--- config.mk ---
export PLATFORM = asap7
export DESIGN_NAME = register_file
export DESIGN_NICKNAME = d
export VERILOG_FILES = /design/src/rtl/register_file_pkg.sv /design/src/rtl/register_read_port.sv /design/src/rtl/register_file.sv
export SDC_FILE = /design/constraint.sdc
export NUM_CORES = 2
export LEC_CHECK = 0
export BUFFER_PORTS_ARGS = -buffer_cell BUFx2_ASAP7_75t_R
export CAP_MARGIN = 30
export CORE_AREA = 2 2 40.4 40.6
export CORNER = TC
export DETAILED_ROUTE_END_ITERATION = 7
export DIE_AREA = 0 0 42.4 42.6
export PLACE_DENSITY = 0.83
export SLEW_MARGIN = 5
export SYNTH_ARGS = -nofsm -noshare
export SYNTH_HDL_FRONTEND = slang
export SYNTH_SLANG_ARGS = --single-unit
--- constraint.sdc ---
# times in ps, capacitances in fF
create_clock -name clock -period 390 [get_ports clock]
set_input_delay 19.5 -clock clock [delete_from_list [all_inputs] [get_ports clock]]
set_output_delay 19.5 -clock clock [all_outputs]
set_load 1 [all_outputs]
--- src/rtl/register_file_pkg.sv ---
// Shared CPU definitions: datapath widths, architectural register indices
// and the active-low reset level used by the pipeline stages.
package cpu_defines;

    localparam int unsigned DATA_WIDTH    = 32;
    localparam int unsigned ADDRESS_WIDTH = 6;
    localparam int unsigned GPR_COUNT     = 32;

    localparam logic [DATA_WIDTH-1:0]    ZERO_WORD     = '0;
    localparam logic [ADDRESS_WIDTH-1:0] REGISTER_ZERO = 6'd0;
    localparam logic [ADDRESS_WIDTH-1:0] REGISTER_HI   = 6'd32;
    localparam logic [ADDRESS_WIDTH-1:0] REGISTER_LO   = 6'd33;

    localparam logic RESET_ENABLE = 1'b0;

endpackage

--- src/rtl/register_read_port.sv ---
// One operand read port of the register file.
// Ports:
//   reset            synchronous active-low reset level (forces output to 0)
//   read_enable      read request
//   read_address     register index to read
//   write_enable     write-back request (used for same-cycle bypass)
//   write_address    write-back destination
//   write_data       write-back value
//   storage          register contents, entry i holds address i+1
//   read_data        combinational operand value
module register_read_port
    import cpu_defines::*;
#(
    parameter int unsigned DATA_WIDTH    = cpu_defines::DATA_WIDTH,
    parameter int unsigned ADDRESS_WIDTH = cpu_defines::ADDRESS_WIDTH,
    parameter int unsigned GPR_COUNT     = cpu_defines::GPR_COUNT
) (
    input  logic                     reset,
    input  logic                     read_enable,
    input  logic [ADDRESS_WIDTH-1:0] read_address,
    input  logic                     write_enable,
    input  logic [ADDRESS_WIDTH-1:0] write_address,
    input  logic [DATA_WIDTH-1:0]    write_data,
    input  logic [DATA_WIDTH-1:0]    storage [GPR_COUNT+1],
    output logic [DATA_WIDTH-1:0]    read_data
);

    // Highest writable index: GPRs, then HI, then LO.
    localparam logic [ADDRESS_WIDTH-1:0] LAST_WRITABLE = ADDRESS_WIDTH'(GPR_COUNT + 1);

    always_comb begin
        read_data = '0;
        if (reset == RESET_ENABLE) begin
            read_data = '0;
        end else if (!read_enable) begin
            read_data = '0;
        end else if (read_address == REGISTER_ZERO) begin
            read_data = '0;
        end else if (read_address > LAST_WRITABLE) begin
            read_data = '0;
        end else if (write_enable && (write_address == read_address)) begin
            // Range already checked above, so a match here is always a real register.
            read_data = write_data;
        end else begin
            read_data = storage[read_address - ADDRESS_WIDTH'(1)];
        end
    end

endmodule

--- src/rtl/register_file.sv ---
// Architectural register file: 31 writable GPRs ($0 hard-wired to zero),
// HI and LO, two combinational read ports with write-to-read bypass.
// Ports:
//   clock                     system clock, rising-edge updates
//   reset                     synchronous active-low reset
//   register_a_read_enable    port A read request
//   register_a_read_address   port A index
//   register_a_read_data      port A data (combinational)
//   register_b_read_enable    port B read request
//   register_b_read_address   port B index
//   register_b_read_data      port B data (combinational)
//   write_enable              write-back request
//   write_address             write-back destination
//   write_data                write-back value
module register_file
    import cpu_defines::*;
#(
    parameter int unsigned DATA_WIDTH    = cpu_defines::DATA_WIDTH,
    parameter int unsigned ADDRESS_WIDTH = cpu_defines::ADDRESS_WIDTH,
    parameter int unsigned GPR_COUNT     = cpu_defines::GPR_COUNT
) (
    input  logic                     clock,
    input  logic                     reset,
    input  logic                     register_a_read_enable,
    input  logic [ADDRESS_WIDTH-1:0] register_a_read_address,
    output logic [DATA_WIDTH-1:0]    register_a_read_data,
    input  logic                     register_b_read_enable,
    input  logic [ADDRESS_WIDTH-1:0] register_b_read_address,
    output logic [DATA_WIDTH-1:0]    register_b_read_data,
    input  logic                     write_enable,
    input  logic [ADDRESS_WIDTH-1:0] write_address,
    input  logic [DATA_WIDTH-1:0]    write_data
);

    // No storage for $0: entry i holds address i+1 (GPRs 1..31, HI, LO).
    localparam int unsigned              STORAGE_DEPTH = GPR_COUNT + 1;
    localparam logic [ADDRESS_WIDTH-1:0] LAST_WRITABLE = ADDRESS_WIDTH'(GPR_COUNT + 1);

    logic [DATA_WIDTH-1:0] storage [STORAGE_DEPTH];
    logic                  write_valid;

    assign write_valid = write_enable
                      && (write_address != REGISTER_ZERO)
                      && (write_address <= LAST_WRITABLE);

    always_ff @(posedge clock) begin
        if (reset == RESET_ENABLE) begin
            for (int unsigned i = 0; i < STORAGE_DEPTH; i++) begin
                storage[i] <= '0;
            end
        end else if (write_valid) begin
            storage[write_address - ADDRESS_WIDTH'(1)] <= write_data;
        end
    end

    register_read_port #(
        .DATA_WIDTH    (DATA_WIDTH),
        .ADDRESS_WIDTH (ADDRESS_WIDTH),
        .GPR_COUNT     (GPR_COUNT)
    ) port_a (
        .reset         (reset),
        .read_enable   (register_a_read_enable),
        .read_address  (register_a_read_address),
        .write_enable  (write_enable),
        .write_address (write_address),
        .write_data    (write_data),
        .storage       (storage),
        .read_data     (register_a_read_data)
    );

    register_read_port #(
        .DATA_WIDTH    (DATA_WIDTH),
        .ADDRESS_WIDTH (ADDRESS_WIDTH),
        .GPR_COUNT     (GPR_COUNT)
    ) port_b (
        .reset         (reset),
        .read_enable   (register_b_read_enable),
        .read_address  (register_b_read_address),
        .write_enable  (write_enable),
        .write_address (write_address),
        .write_data    (write_data),
        .storage       (storage),
        .read_data     (register_b_read_data)
    );

endmodule

==> metrics.txt <==
clock slew at reported path FFs 18 ps; DR DRC count 0; Final Total Pwr 0.006915 W; Clock Skews 0 ps; GP Congestion about 0.66; power density cells 6954 nW/um2; area grow syn2layout 6.342%; clk sinks roughly 1100; CTS max path bufs 3; Yosys top cell area share around 33%; Synth cell types 42; Top reg by flops storage; TritonCTS clock tree done; peak supply drop just over 4000 uV; actual slew at the worst max-slew pin a little over 400 ps; max reg flops 1056; critical path type flip-flop to output port; Fillers just over 7000; 1st-pass router iterations 8; worst reg2reg path endpoint storage[509]$_SDFFE_PN0P_; Worst Hold End storage[29]$_SDFFE_PN0P_; Critical Path RT 371 ps; Mapped Area 935.1 um2; M3 WL 14240 um; Hold Crit Start write_data[29]; DR iter-0 viols about 3000; Hold Path Stages 3; post-place setup slack -14.04 ps; HP Class input port to flip-flop; crit path time final 465.9 ps; Final Hold Violating Endpoints 0; die area roughly 1800 um2; final wirelength between 30000 and 40000 um; n_diodes 0; syn nets 7791; Top Registers storage: 1056 flops; wire length per cell between 3 and 4 um; vias 83060; total of max-cap violations 0; Congestion Overflow GR 0; Port Buffers roughly 120; DRT antenna net count 0; Num CTS Buffers between 50 and 60; area of the core 1470 um2; Syn Area/Cell approximately 0.12 um2; status finished, violations left; RSZ-0062 raised after global routing yes; asr flop ratio synth 0%; Fin Setup TNS -1733 ps; CP Launch Type flip-flop; Most used DFF post-synth DFFHQNx1; synth top area cells DFFHQNx1, OA211x2, NAND2x1, BUFx2, AO21x1; vias per inst ~10; reg2reg path depth 5; Die Ht 42.60 um; first-pass GRT wire length about 43000 um; Rows 142; FMAX about 2.1 GHz; setup violators final 55; Syn. warnings 1; post-synthesis sequential area ratio about a third; M2 WL about 7700 um; violated checks max-slew violations, negative setup slack; maximum net fanout on the critical path 3; final worst slack -75.88 ps; Starting Density 63.62%; Chip Width ~42 um; count leader, synth OA211x2; Pins Over Slew Limit a little under 80; Clock Latency Late Sink 118 ps; Layout Nets a little under 8000; leakage power slightly above 1000 nW; arrival time worst endpoint roughly 450 ps; post-DP HPWL roughly 19000 um; final hold slack ~7.4 ps; share of cells above drive strength 1 40.83%; Boundary Pins about 120; synth cell count leaders OA211x2, NAND2x1, DFFHQNx1; Period Utilization, post-route 119.5%; CTS root buf BUFx8; Mapped Cells ~7700; r2r setup slk ~220 ps; #FFs+latches synth approximately 1100; gr usage total approximately a fifth; largest net degree at the start of global routing 200; M4 wire len 6944 um; vias in the first global route around 69000; biggest area consumer among synthesized cells DFFHQNx1; Critical Path Sink Type output port; worst slew margin relative to its limit -27.53%; worst reg2reg startpoint storage[509]$_SDFFE_PN0P_; Max H-tree Level 2
## worst max-delay path by stage
stage,startpoint,endpoint,slack (ps),cells after the start
final,storage[490]$_SDFFE_PN0P_,register_a_read_data[10],-76,8
after global routing,storage[202]$_SDFFE_PN0P_,register_a_read_data[10],-82,8
after CTS,storage[209]$_SDFFE_PN0P_,register_a_read_data[17],-76,8
after detailed placement,register_a_read_address[0],register_a_read_data[10],-14,11
after global placement,register_a_read_address[0],register_a_read_data[10],-13,11
after floorplan,write_address[1],storage[482]$_SDFFE_PN0P_,73,9
## worst max-delay path, cell delays in order, from the launching register on
cell and delay, ps:
DFFHQNx1 68, NAND2x1 13, OA211x2 36, AO21x1 23, AO32x1 29, OR5x1 46, OA211x2 41, AO221x2 46
BUFx3 25
## final cells by class
type                       count  area [um2]  share of cell area [%]
inverter                     552       24.33                   2.447
sequential                  1056       307.9                   30.96
clock inverter                13       2.158                  0.2170
multi-input combinational   5221       535.4                   53.84
timing repair buffer         874       89.83                   9.033
tap                          356       10.38                   1.044
clock buffer                  92       24.45                   2.459
## power by group
| part | internal, W | switching, W |
|---|---|---|
| logic | 0.000468 | 0.000649 |
| registers | 0.00323 | 0.0000147 |
| clock network | 0.00134 | 0.00121 |
| total | 0.00504 | 0.00188 |
## metrics by stage
stage	instances	cell area, um2	util, %
after floorplan	7736	935.1	-
after detailed placement	7776	942.7	64.13
final	8164	994.5	67.65
after global placement	7776	942.7	64.13
after CTS	8107	988.6	67.25
after global routing	8164	994.5	67.65
## timing repair
action / 4_1_cts / 5_1_grt
cloned: 0 / 1
hold buffers: 97 / 0
setup endpoints to repair: 54 / 61
setup buffers: 129 / 58
gates resized for setup: 68 / 11
pin swaps: 175 / 87
endpoints found under the hold margin: 1028 / 0
## layout by cell type, fill, tap and decap left out, drive strengths merged, types with 2 or more instances in the layout
| cell type | netlist | routed |
|---|---|---|
| OR5 | 51 | 51 |
| AO22 | 29 | 29 |
| AO21 | 678 | 678 |
| OA22 | 29 | 29 |
| AND5 | 11 | 11 |
| NOR2 | 75 | 75 |
| OA21 | 212 | 212 |
| XOR2 | 8 | 8 |
| NAND2 | 1478 | 1478 |
| INV | 552 | 562 |
| AOI22 | 47 | 47 |
| OA222 | 10 | 10 |
| AND4 | 47 | 47 |
| BUF | 907 | 966 |
| OR4 | 53 | 53 |
| OR3 | 198 | 198 |
| AND3 | 94 | 94 |
| OA211 | 1779 | 1779 |
| AO221 | 50 | 50 |
| DFFHQN | 1056 | 1056 |
| AOI211 | 12 | 12 |
| XNOR2 | 16 | 16 |
| OAI22 | 19 | 19 |
| AOI21 | 30 | 30 |
| CKINVDC | 0 | 3 |
| NOR3 | 2 | 2 |
| AO32 | 74 | 74 |
| AND2 | 94 | 94 |
| OR2 | 31 | 31 |
| OAI21 | 92 | 92 |
## metal layers
| layer | vias up | part of all wire, % | global-route usage, % |
|---|---|---|---|
| M5 | 148 | 5.5 | 6.117 |
| M4 | 1519 | 23 | 9.030 |
| M7 | - | 0.052 | 0.09807 |
| M3 | 10720 | 46 | 38.35 |
| M6 | 9 | 0.49 | 0.1146 |
| M1 | 27780 | - | - |
| M2 | 42880 | 25 | 40.59 |
## cell families (layout without fill, tap and decap cells)
kind of cell / after synthesis / after routing / share of synthesized area, %
XOR/XNOR: 24 / 24 / 0.4132
buffers and inverters: 1459 / 1531 / 9.860
AO/OA/AOI/OAI: 3063 / 3063 / 36.40
flip-flops: 1056 / 1056 / 32.93
AND/OR/NAND/NOR: 2134 / 2134 / 20.39
No activity file was read; power rests on OpenSTA's default activity.
